===== src/rtl/fifo_pkg.sv =====
// Shared defaults and operation encoding for the RAM-backed FIFO.
package fifo_pkg;

  localparam int DEF_DATA_WIDTH = 8;
  localparam int DEF_ADDR_WIDTH = 4;

  // What the FIFO actually does on a given edge after flag qualification.
  typedef enum logic [1:0] {
    FIFO_IDLE_OP,
    FIFO_PUSH,
    FIFO_POP,
    FIFO_BOTH
  } fifo_op_t;

endpackage


===== src/rtl/fifo_dp_ram.sv =====
// Dual-port register file: synchronous write port, asynchronous read port.
// Contents are never cleared; the FIFO pointers decide what is valid.
module fifo_dp_ram
  import fifo_pkg::*;
#(
  parameter int DATA_WIDTH = DEF_DATA_WIDTH,
  parameter int ADDR_WIDTH = DEF_ADDR_WIDTH
) (
  input  logic                  clk,
  input  logic                  we,
  input  logic [ADDR_WIDTH-1:0] w_addr,
  input  logic [DATA_WIDTH-1:0] w_data,
  input  logic [ADDR_WIDTH-1:0] r_addr,
  output logic [DATA_WIDTH-1:0] r_data
);

  logic [DATA_WIDTH-1:0] mem [2**ADDR_WIDTH];

  // Store the word on the write port when enabled.
  always_ff @(posedge clk) begin
    if (we) begin
      mem[w_addr] <= w_data;
    end
  end

  // Show-ahead read: the addressed word is visible without a clock.
  assign r_data = mem[r_addr];

endmodule


===== src/rtl/fifo_ram_buffer.sv =====
// Synchronous show-ahead FIFO: pointers, occupancy count, registered flags
// and one-cycle error pulses around a dual-port register file.
module fifo_ram_buffer
  import fifo_pkg::*;
#(
  parameter int DATA_WIDTH = DEF_DATA_WIDTH,
  parameter int ADDR_WIDTH = DEF_ADDR_WIDTH,
  parameter int AF_LEVEL   = 2**ADDR_WIDTH - 2
) (
  input  logic                  clk,
  input  logic                  reset,
  input  logic                  wr,
  input  logic                  rd,
  input  logic [DATA_WIDTH-1:0] w_data,
  output logic [DATA_WIDTH-1:0] r_data,
  output logic                  empty,
  output logic                  full,
  output logic                  almost_full,
  output logic [ADDR_WIDTH:0]   count,
  output logic                  overflow,
  output logic                  underflow
);

  localparam logic [ADDR_WIDTH:0] FULL_CNT = (ADDR_WIDTH + 1)'(2**ADDR_WIDTH);
  localparam logic [ADDR_WIDTH:0] AF_CNT   = (ADDR_WIDTH + 1)'(AF_LEVEL);

  logic [ADDR_WIDTH-1:0] wr_ptr_reg;
  logic [ADDR_WIDTH-1:0] rd_ptr_reg;
  logic [ADDR_WIDTH:0]   count_reg;
  logic [ADDR_WIDTH:0]   count_next;
  logic                  empty_reg;
  logic                  full_reg;
  logic                  almost_full_reg;
  logic                  overflow_reg;
  logic                  underflow_reg;
  logic                  push_ok;
  logic                  pop_ok;
  fifo_op_t              op;

  // Qualify requests against the flags and pick the count update.
  // A push while full is allowed only when a pop frees the slot on the same edge;
  // a pop while empty is simply dropped (silently if paired with a push).
  always_comb begin
    push_ok    = wr && (!full_reg || rd);
    pop_ok     = rd && !empty_reg;
    op         = FIFO_IDLE_OP;
    count_next = count_reg;
    if (push_ok && pop_ok) begin
      op = FIFO_BOTH;
    end else if (push_ok) begin
      op = FIFO_PUSH;
    end else if (pop_ok) begin
      op = FIFO_POP;
    end
    case (op)
      FIFO_PUSH: count_next = count_reg + 1'b1;
      FIFO_POP:  count_next = count_reg - 1'b1;
      default:   count_next = count_reg;
    endcase
  end

  // Pointer, count, flag and error-pulse registers; reset overrides any request.
  always_ff @(posedge clk) begin
    if (reset) begin
      wr_ptr_reg      <= '0;
      rd_ptr_reg      <= '0;
      count_reg       <= '0;
      empty_reg       <= 1'b1;
      full_reg        <= 1'b0;
      almost_full_reg <= 1'b0;
      overflow_reg    <= 1'b0;
      underflow_reg   <= 1'b0;
    end else begin
      if (push_ok) begin
        wr_ptr_reg <= wr_ptr_reg + 1'b1;
      end
      if (pop_ok) begin
        rd_ptr_reg <= rd_ptr_reg + 1'b1;
      end
      count_reg       <= count_next;
      empty_reg       <= (count_next == '0);
      full_reg        <= (count_next == FULL_CNT);
      almost_full_reg <= (count_next >= AF_CNT);
      overflow_reg    <= wr && !rd && full_reg;
      underflow_reg   <= rd && !wr && empty_reg;
    end
  end

  fifo_dp_ram #(
    .DATA_WIDTH(DATA_WIDTH),
    .ADDR_WIDTH(ADDR_WIDTH)
  ) u_ram (
    .clk   (clk),
    .we    (push_ok && !reset),
    .w_addr(wr_ptr_reg),
    .w_data(w_data),
    .r_addr(rd_ptr_reg),
    .r_data(r_data)
  );

  assign count       = count_reg;
  assign empty       = empty_reg;
  assign full        = full_reg;
  assign almost_full = almost_full_reg;
  assign overflow    = overflow_reg;
  assign underflow   = underflow_reg;

endmodule


===== config.mk =====
export PLATFORM = asap7
export DESIGN_NAME = fifo_ram_buffer
export DESIGN_NICKNAME = d
export VERILOG_FILES = /design/src/rtl/fifo_pkg.sv /design/src/rtl/fifo_dp_ram.sv /design/src/rtl/fifo_ram_buffer.sv
export SDC_FILE = /design/constraint.sdc
export NUM_CORES = 1
export LEC_CHECK = 0
export BUFFER_PORTS_ARGS = -buffer_cell BUFx2_ASAP7_75t_R
export CAP_MARGIN = 15
export CORE_MARGIN = 0.75
export CORE_UTILIZATION = 40
export CORNER = BC
export CTS_CLUSTER_SIZE = 10
export DETAILED_ROUTE_END_ITERATION = 8
export PLACE_DENSITY = 0.7
export SETUP_SLACK_MARGIN = 40.0
export SLEW_MARGIN = 10
export SYNTH_ARGS = -nofsm -noshare
export SYNTH_HDL_FRONTEND = slang
export SYNTH_SLANG_ARGS = --single-unit

===== constraint.sdc =====
# times in ps, capacitances in fF
create_clock -name clk -period 249 [get_ports clk]
set_input_delay 24.9 -clock clk [delete_from_list [all_inputs] [get_ports clk]]
set_output_delay 24.9 -clock clk [all_outputs]
set_load 5 [all_outputs]

==> results of run 1 <==
-- cells in the final DEF, fill, tap and decap left out, types with 3 or more instances in the layout --
cell and instances:
BUFx6f 9, OR5x1 3, INVx1 88, AND2x2 5, OR2x2 4, OA21x2 47, NOR2x1 95, INVx6 4
DFFHQNx2 3, AND3x1 32, CKINVDCx6p67 3, BUFx10 16, NAND2x2 3, OA211x2 58, DFFHQNx1 147, OR3x1 25
AND5x1 4, BUFx4f 5, BUFx3 39, NOR3x1 3, BUFx2 32, BUFx12f 5, NAND2x1 95, OR4x1 5
BUFx24 3, AO21x1 132, AND2x4 4
-- layout make-up --
type                            instances  area (um2)  share of cell area
Clock buffer                           22        4.71              0.0399
Inverter                               91        4.08              0.0346
Timing Repair Buffer                   91        9.58              0.0811
Clock inverter                         10        2.01              0.0170
Multi-Input combinational cell        529        50.5               0.427
Sequential cell                       150        43.8               0.371
Tap cell                              118        3.44              0.0291
-- per-layer routing --
metal,vias up,global-route usage,share of wire
M4,26,0.0238,0.079
M3,320,0.168,0.50
M6,0,0,0
M2,3873,0.201,0.42
M5,0,0.0136,0.0087
M7,-,0,0
M1,2849,-,-
-- worst max path at each step --
stage          start         to  slack, ps  cells past startpoint
4_1_cts         flop  r_data[3]        -28                      8
6_report        flop  r_data[4]        -31                      7
3_3_place_gp   empty       full         12                     10
3_5_place_dp   empty       full         10                     10
5_1_grt         flop  r_data[4]        -35                      8
2_1_floorplan  empty       full         10                     10
-- through the flow --
step	hold slack, ps	area (um2)	setup slack (ps)	utilization	total power [mW]
6_report	2.42	118	-31.1	0.462	2.70
5_1_grt	2.31	118	-34.9	0.462	2.76
4_1_cts	0.264	117	-28.2	0.459	2.70
3_5_place_dp	44.7	107	9.50	0.417	1.68
3_3_place_gp	44.6	107	12.2	0.417	1.68
2_1_floorplan	28.5	103	9.90	-	1.61
-- power groups by stage --
stage	combinational, mW	sequential (mW)	clock [mW]
3_3_place_gp	0.515	1.17	0
2_1_floorplan	0.454	1.16	0
6_report	0.575	1.14	0.991
4_1_cts	0.567	1.14	0.994
3_5_place_dp	0.517	1.17	0
5_1_grt	0.599	1.14	1.02
-- worst max-delay path, stage by stage (launching register included) --
cell	delay, ps
DFFHQNx2	49
INVx1	11
BUFx6f	18
OA211x2	33
OR3x1	23
AND3x1	16
AO21x1	17
BUFx3	17
-- cell families (layout without fill, tap and decap cells) --
kind of cell / Yosys count / in the layout / synth area share
AND/OR/NAND/NOR: 281 / 281 / 0.245
AO/OA/AOI/OAI: 244 / 244 / 0.234
buffers and inverters: 154 / 214 / 0.0903
flip-flops: 150 / 150 / 0.424
XOR/XNOR: 3 / 3 / 0.00466
adder cells (fa/ha/maj): 1 / 1 / 0.00198
-- timing repair --
| action | 4_1_cts | 5_1_grt |
|---|---|---|
| setup buffers | 11 | 5 |
| gates cloned | 6 | 1 |
| resized for setup | 35 | 7 |
| hold buffers | 11 | 0 |
| endpoints found under the hold margin | 113 | 0 |
| setup endpoints to repair | 19 | 30 |
| pin swaps | 32 | 14 |
==> flow_metrics.tcl, run 1 <==
set metrics [dict create \
    outcome "complete, but fails checks" \
    violations "negative setup slack" \
    cap_violations 0 \
    grt_pass1_vias 6389 \
    drt_wl_total_um 2080 \
    r2r_slack_ps 26 \
    area_growth_pct 14.4 \
    finClkSkew_ps 3.64 \
    power_leakage_nw 81.1 \
    fp.coreArea_um2 255 \
    r2r_cells 11 \
    path_clk_slew_ps 13 \
    fin_ws_ps -31.1 \
    clk_latency_ps 63 \
    hp-class "in -> reg" \
    drcViolationCount 0 \
    p_clk_frac 0.367 \
    finalSetupViolCount 8 \
    min_from "reset" \
    wire_per_inst_um 2.05 \
    max_freq_mhz 3570 \
    yosysWarnings 1 \
    power.switching_uw 751 \
    postRouteAntennaNets 0 \
    port_buffers 29 \
    fin_crit_ps 280 \
    worst_slew_pin_slew_ps 97.5 \
    m4_length_um 165 \
    clock-sinks 150 \
    final_net_count 893 \
    syn_nets 846 \
    required_ps 224 \
    grt_use_total 0.0836 \
    dpl.hpwl_um 1260 \
    gp_congestion 0.533 \
    initial_core_util 0.404 \
    syn_area_um2 103 \
    ioPinCount 30 \
    critPathLaunchType "flop" \
    first_pass_iters 4 \
    post-route-period-util 1.12 \
    grt_setup_unrepaired "true" \
    hold_violations 0 \
    ys_types 29 \
    drive_gt1_frac 0.287 \
    path_max_fanout 24 \
    viasPerCell 6.99 \
    largest_register_ffs 128 \
    synthTopCellsByCount "DFFHQNx1, AO21x1, NAND2x1" \
    cts_tree "built" \
    synthTopCellsByArea "DFFHQNx1, AO21x1, NAND2x1" \
    powerDensity_nw_per_um2 22900 \
    max-vdd-ir-drop_v 0.0106 \
    r2r-start "empty" \
    htreeDepth 4 \
    yosysMostFrequentCell "DFFHQNx1" \
    synth.top_cell.area_share 0.424 \
    die_w_um 17.6 \
    combPwrFrac 0.213 \
    worstSetupPathType "reg -> out" \
    dr_wl_m3_um 1030 \
    yosysSeqAreaShare 0.424 \
    max_slew_margin 0.695 \
    vias 7068 \
    async_flop_share 0 \
    cts_max_path_buffers 2 \
    cts_root_buffer "BUFx4" \
    rows 59 \
    end_kind "primary output" \
    p_int_mw 1.95 \
    fin_tns_setup_ps -232 \
    arrival_ps 255 \
    die_height_um 17.6 \
    placed_cells 945 \
    num_antenna_cells 0 \
    n_fill_cell 1247 \
    synth-seq-cells 150 \
    switching_share 0.278 \
    synth_area_per_cell_um2 0.124 \
    drt-m2-wl_um 862 \
    power_frac_seq 0.420 \
    syn_inst 833 \
    grt_overflow 0 \
    dieArea_um2 308 \
    fin_cells 1011 \
    synth_top_area_cell "DFFHQNx1" \
    synth_flop_cell "DFFHQNx1" \
    finalMaxSlewViolations 0 \
    grt_pass1_wl_um 3220 \
    grt_max_degree 29 \
    hold_depth 4 \
    reg2reg_to "full" \
    drt_iter0_drc 210 \
    min_to "count[0]" \
    numCtsBuffers 17 \
]
No activity file was read; power rests on OpenSTA's default activity.
==> run 2, diff against run 1 <==
--- a/config.mk
+++ b/config.mk
@@ -5,6 +5,7 @@
 export SDC_FILE = /design/constraint.sdc
 export NUM_CORES = 1
 export LEC_CHECK = 0
+export ABC_AREA = 1
 export BUFFER_PORTS_ARGS = -buffer_cell BUFx2_ASAP7_75t_R
 export CAP_MARGIN = 15
 export CORE_MARGIN = 0.75
==> run 2 against run 1 <==
The flow still finishes with violations (negative setup slack). Sequential cell count is the same. Worst setup slack gained 7.7 ps. Clock power increased by 6%. Clock skew increased by 0.75 ps. Synthesized cell count fell by 4.6%. Global-route usage down 0.053 points. Core utilization fell by 0.19 points. Count of clock-buffer cells in the layout stayed put. Maximum frequency grew 2.8%. Die area grew 0.38%. Critical endpoint is now r_data[1]. Largest cell class unchanged. Highest routed layer unchanged.
==> flow_metrics.tcl, run 2 <==
set metrics [dict create \
    outcome "complete, but fails checks" \
    violations "negative setup slack" \
    syn_area_um2 104 \
    crit_top_cell "AO21x1" \
    fin_ws_ps -23.4 \
    finClkSkew_ps 4.39 \
    cts_tree "built" \
    postRouteAntennaNets 0 \
    rows 59 \
    end_kind "primary output" \
    cap_violations 0 \
    synthTopCellsByCount "AO21x1, DFFHQNx1, NAND2x1" \
    max_freq_mhz 3670 \
    port_buffers 29 \
    yosysWarnings 1 \
    async_flop_share 0 \
    r2r-start "full" \
    critPathLaunchType "flop" \
    viasPerCell 7.05 \
    hold_depth 3 \
    grt_max_degree 33 \
    synth_top_area_cell "DFFHQNx1" \
    finalMaxSlewViolations 0 \
    synthSimpleGateAreaFrac 0.210 \
    fp.coreArea_um2 255 \
    synthXorXnorAreaFrac 0.00324 \
    required_ps 224 \
    cp_slowest_cell "DFFHQNx2" \
    yosysSeqAreaShare 0.422 \
    clock-sinks 150 \
    multi_input_area_um2 52.3 \
    drt_wl_total_um 2030 \
    vias 6871 \
    grt_setup_unrepaired "true" \
    clk_latency_ps 63 \
    min_to "u_ram.mem[6][4]" \
    worstSetupPathType "reg -> out" \
    synth_flop_cell "DFFHQNx1" \
    cts_max_path_buffers 2 \
    n_fill_cell 1200 \
    critPathTopFamily "compound AO/OA/AOI/OAI gates" \
    power_mw 2.81 \
    power_leakage_nw 80.2 \
    min_from "w_data[4]" \
    path_clk_slew_ps 13 \
    finalSetupViolCount 8 \
    hold_violations 0 \
    slowest_delay_ps 47 \
    synth-seq-cells 150 \
    worstPathCellList "BUFx6f, INVx6, BUFx6f, AO21x1, AO21x1, AO21x1, AO21x1, OAI21x1, BUFx3" \
    ioPinCount 30 \
    first_pass_iters 4 \
    initial_core_util 0.406 \
    syn_inst 795 \
    post-route-period-util 1.09 \
    synth_area_per_cell_um2 0.130 \
    dpl.hpwl_um 1210 \
    powerDensity_nw_per_um2 23900 \
    grt_overflow 0 \
    syn_nets 808 \
    wire_per_inst_um 2.08 \
    synth.top_cell.area_share 0.422 \
    max-vdd-ir-drop_v 0.0103 \
    synth_compound_area_frac 0.289 \
    numCtsBuffers 17 \
    final_net_count 857 \
    yosysMostFrequentCell "AO21x1" \
    worst_slew_pin_slew_ps 103 \
    arrival_ps 247 \
    largest_register_ffs 128 \
    reg2reg_to "u_ram.mem[10][3]" \
    crit_buf_inv 4 \
    synthTopCellsByArea "DFFHQNx1, AO21x1, OA21x2" \
    max_slew_margin 0.679 \
    final_common_cell "AO21x1" \
    power_frac_seq 0.403 \
    area_growth_pct 13.4 \
    drcViolationCount 0 \
    drive_gt1_frac 0.292 \
    num_antenna_cells 0 \
    final_cell_mix "AO21x1, DFFHQNx1, NAND2x1, OA21x2, NOR2x1" \
    path_max_fanout 5 \
    power.switching_uw 800 \
    r2r_cells 5 \
    drt_iter0_drc 168 \
    ys_types 35 \
    fin_crit_ps 272 \
    p_int_mw 2.01 \
    cts_root_buffer "BUFx4" \
    r2r_slack_ps 46 \
    grt_pass1_vias 6249 \
    switching_share 0.285 \
    final_cell_area_um2 118 \
    seq_area_um2 43.8 \
    htreeDepth 4 \
    hp-class "in -> reg" \
    gp_congestion 0.527 \
    synth-adder-area-share 0.00197 \
    synth_comb_area_leader "compound AO/OA/AOI/OAI gates" \
    die_height_um 17.6 \
    place_area_um2 106 \
    combPwrFrac 0.224 \
    p_clk_frac 0.373 \
    die_w_um 17.6 \
    grt_use_total 0.0831 \
    dieArea_um2 310 \
    grt_pass1_wl_um 3220 \
]
-- run 2: cell types whose count changed in the layout (fill, tap and decap cells not counted), sizes merged, moves of 6 or more --
cell	previous run	this run
AND3	32	22
AO21	132	194
AOI21	2	8
BUF	113	106
INV	97	58
NAND2	98	111
NOR2	95	71
OA21	47	85
OA211	58	0
OAI21	2	17
OR3	25	1
-- run 2: worst reg2reg max path, stage delays in order, from the launching register on --
cell	delay, ps
DFFHQNx1	41
OAI21x1	32
NOR2x2	25
AND3x4	30
NAND2x2	31
OA21x2	35
-- run 2: what timing repair did --
item,CTS,global route
gates cloned,9,0
endpoints found under the hold margin,122,0
setup buffers,9,4
hold buffers,16,0
gates resized for setup,39,7
pin swaps,6,14
endpoints found under the setup margin,10,12
-- run 2: cell type report --
type | instances | share of cell area
multi-input cells | 539 | 0.445
flip-flops and latches | 150 | 0.372
repair buffers | 84 | 0.0723
clock buffers | 22 | 0.0441
well taps | 118 | 0.0293
inverters | 51 | 0.0202
clock inverters | 10 | 0.0162
repair inverters | 1 | 0.000744
-- run 2: stage by stage --
step / hold slack (ps) / utilization / std cells / worst slack, ps / setup TNS (ps)
after detailed placement: 44.1 / 0.414 / 905 / 31.5 / 0
final: 5.96 / 0.460 / 975 / -23.4 / -167
after global placement: 44.2 / 0.414 / 905 / 32.6 / 0
after CTS: 5.64 / 0.458 / 971 / -22.5 / -166
after global routing: 4.05 / 0.460 / 975 / -30.9 / -226
after floorplan: 25.9 / - / 795 / 4.71 / 0
-- run 2: power groups by stage --
stage          registers (mW)  logic (mW)  clock network (mW)
2_1_floorplan            1.15       0.478                   0
3_3_place_gp             1.16       0.546                   0
3_5_place_dp             1.16       0.548                   0
4_1_cts                  1.13       0.621                1.05
5_1_grt                  1.14       0.656                1.08
6_report                 1.13       0.628                1.05
-- run 2: metal layers --
| metal | wire length, um | share of wire | GRT usage |
|---|---|---|---|
| M4 | 168 | 0.083 | 0.0223 |
| M3 | 997 | 0.49 | 0.167 |
| M7 | 0 | 0 | 0 |
| M6 | 0 | 0 | 0 |
| M2 | 835 | 0.41 | 0.200 |
| M5 | 26 | 0.013 | 0.0150 |
-- run 2: cell families after synthesis --
family          count (synthesis)
compound gates                313
simple gates                  223
flops                         150
buf+inv                       106
xor+xnor                        2
fa+ha+maj                       1
-- run 2: how the worst max path moves through the flow --
stage,from,end,slack (ps),cells past startpoint
floorplan,empty,almost_full,5,9
global placement,flop,r_data[0],33,8
detailed placement,flop,r_data[0],32,8
CTS,flop,r_data[7],-22,9
global route,flop,r_data[4],-31,9
finish,flop,r_data[1],-23,9
==> run 3, diff against run 2 <==
--- a/config.mk
+++ b/config.mk
@@ -14,6 +14,7 @@
 export CTS_CLUSTER_SIZE = 10
 export DETAILED_ROUTE_END_ITERATION = 8
 export PLACE_DENSITY = 0.7
+export RECOVER_POWER = 25
 export SETUP_SLACK_MARGIN = 40.0
 export SLEW_MARGIN = 10
 export SYNTH_ARGS = -nofsm -noshare
==> run 3 against run 2 <==
The flow still finishes with violations (negative setup slack). Critical path depth unchanged. Global-route usage is the same. Via count is 0.12% lower. Maximum frequency hardly changed. Largest power group unchanged. Highest routed layer unchanged.
==> flow_metrics.tcl, run 3 (synthesis results as in run 2) <==
set metrics [dict create \
    dieArea_um2 310 \
    max_slew_margin 0.682 \
    hold_violations 0 \
    initial_core_util 0.406 \
    num_antenna_cells 0 \
    path_clk_slew_ps 13 \
    top_usage_layer "M2" \
    clk_latency_ps 63 \
    worst_slew_pin_slew_ps 102 \
    grt_pass1_vias 6249 \
    end_kind "primary output" \
    fin_cells 975 \
    clock-sinks 150 \
    largest_register_ffs 128 \
    max-vdd-ir-drop_v 0.0103 \
    numCtsBuffers 17 \
    powerDensity_nw_per_um2 23900 \
    path_max_fanout 5 \
    fin_crit_ps 272 \
    globalRoutem2Util 0.200 \
    drcViolationCount 0 \
    grt_overflow 0 \
    fp.coreArea_um2 255 \
    wire_per_inst_um 2.08 \
    hp-class "in -> reg" \
    dpl.hpwl_um 1210 \
    first_pass_iters 4 \
    drive_gt1_frac 0.288 \
    ioPinCount 30 \
    viasPerCell 7.04 \
    drt_wl_total_um 2030 \
    drt_iter0_drc 158 \
    grt_util_m3 0.167 \
    power_mw 2.80 \
    whs_ps 5.87 \
    rows 59 \
    fin_ws_ps -23.2 \
    vias 6863 \
    cts_max_path_buffers 2 \
    n_fill_cell 1207 \
    htreeDepth 4 \
    final_common_cell "AO21x1" \
    outcome "complete, but fails checks" \
    cts_root_buffer "BUFx4" \
    grt_setup_unrepaired "true" \
    post-route-period-util 1.09 \
    final_cell_mix "AO21x1, DFFHQNx1, NAND2x1, OA21x2, NOR2x1" \
    grt_pass1_wl_um 3220 \
    port_buffers 29 \
    max_freq_mhz 3670 \
    die_height_um 17.6 \
    die_w_um 17.6 \
    finClkSkew_ps 4.39 \
    placed_cells 905 \
    critPathLaunchType "flop" \
    grt_max_degree 33 \
    fin_tns_setup_ps -162 \
    cap_violations 0 \
    gp_congestion 0.527 \
    finalSetupViolCount 8 \
    worstSetupPathType "reg -> out" \
    postRouteAntennaNets 0 \
    grt_use_total 0.0831 \
    required_ps 224 \
    violations "negative setup slack" \
    power_leakage_nw 79.7 \
    use_m4 0.0223 \
    final_net_count 857 \
    area_growth_pct 13.1 \
    cts_tree "built" \
    arrival_ps 247 \
    finalMaxSlewViolations 0 \
]
[run 3: changes by cell type in the layout (fill, tap and decap cells not counted)]
cell     before  now
BUFx2        39   46
BUFx3        28   22
BUFx4f        3    2
NAND2x1      96   97
NAND2x2      15   14
NOR2x1       65   67
NOR2x2        6    4
[run 3: worst paths after layout]
| kind | from | end | slack (ps) | cells past startpoint |
|---|---|---|---|---|
| setup / recovery | flop | r_data[1] | -23 | 9 |
| hold / removal | w_data[4] | u_ram.mem[6][4] | 6 | 3 |
| setup reg to reg | empty | full | 31 | 9 |
| hold reg to reg | rd_ptr_reg[3] | flop | 44 | 1 |
[run 3: per-layer routing]
metal | share of wire | wire (um) | up-vias
M1 | - | - | 2746
M7 | 0 | 0 | -
M5 | 0.014 | 28 | 0
M2 | 0.41 | 828 | 3779
M4 | 0.087 | 177 | 31
M3 | 0.49 | 996 | 307
M6 | 0 | 0 | 0
[run 3: layout make-up]
class | instances | area (um2) | area share
multi-input cells | 539 | 52.1 | 0.444
flip-flops and latches | 150 | 43.8 | 0.373
repair buffers | 84 | 8.37 | 0.0714
clock buffers | 22 | 5.19 | 0.0443
well taps | 118 | 3.44 | 0.0293
inverters | 51 | 2.38 | 0.0203
clock inverters | 10 | 1.91 | 0.0163
repair inverters | 1 | 0.0875 | 0.000746
[run 3: power breakdown]
part           leakage (nW)  switching, mW  internal [mW]
sequential             20.9         0.0704           1.06
clock                  5.95          0.417          0.630
combinational          52.9          0.311          0.314
[run 3: worst max-delay path: stages (launching register included)]
cell and delay (ps):
DFFHQNx2 47, BUFx6f 19, INVx6 9, BUFx6f 15
AO21x1 15, AO21x1 16, AO21x1 15, AO21x1 20
OAI21x1 8, BUFx3 18
[run 3: stage by stage]
stage                     worst slack [ps]  cell area (um2)   util
final                                -23.2              117  0.459
after global placement                32.6              106  0.414
after global routing                 -30.9              117  0.459
after floorplan                       4.71              104      -
after CTS                            -22.5              117  0.458
after detailed placement              31.5              106  0.414
[run 3: repair_timing]
item,4_1_cts,5_1_grt
setup buffers,9,4
pin swaps,6,14
endpoints found under the hold margin,122,0
hold buffers,16,0
resized for setup,39,7
endpoints found under the setup margin,10,12
cloned,9,0
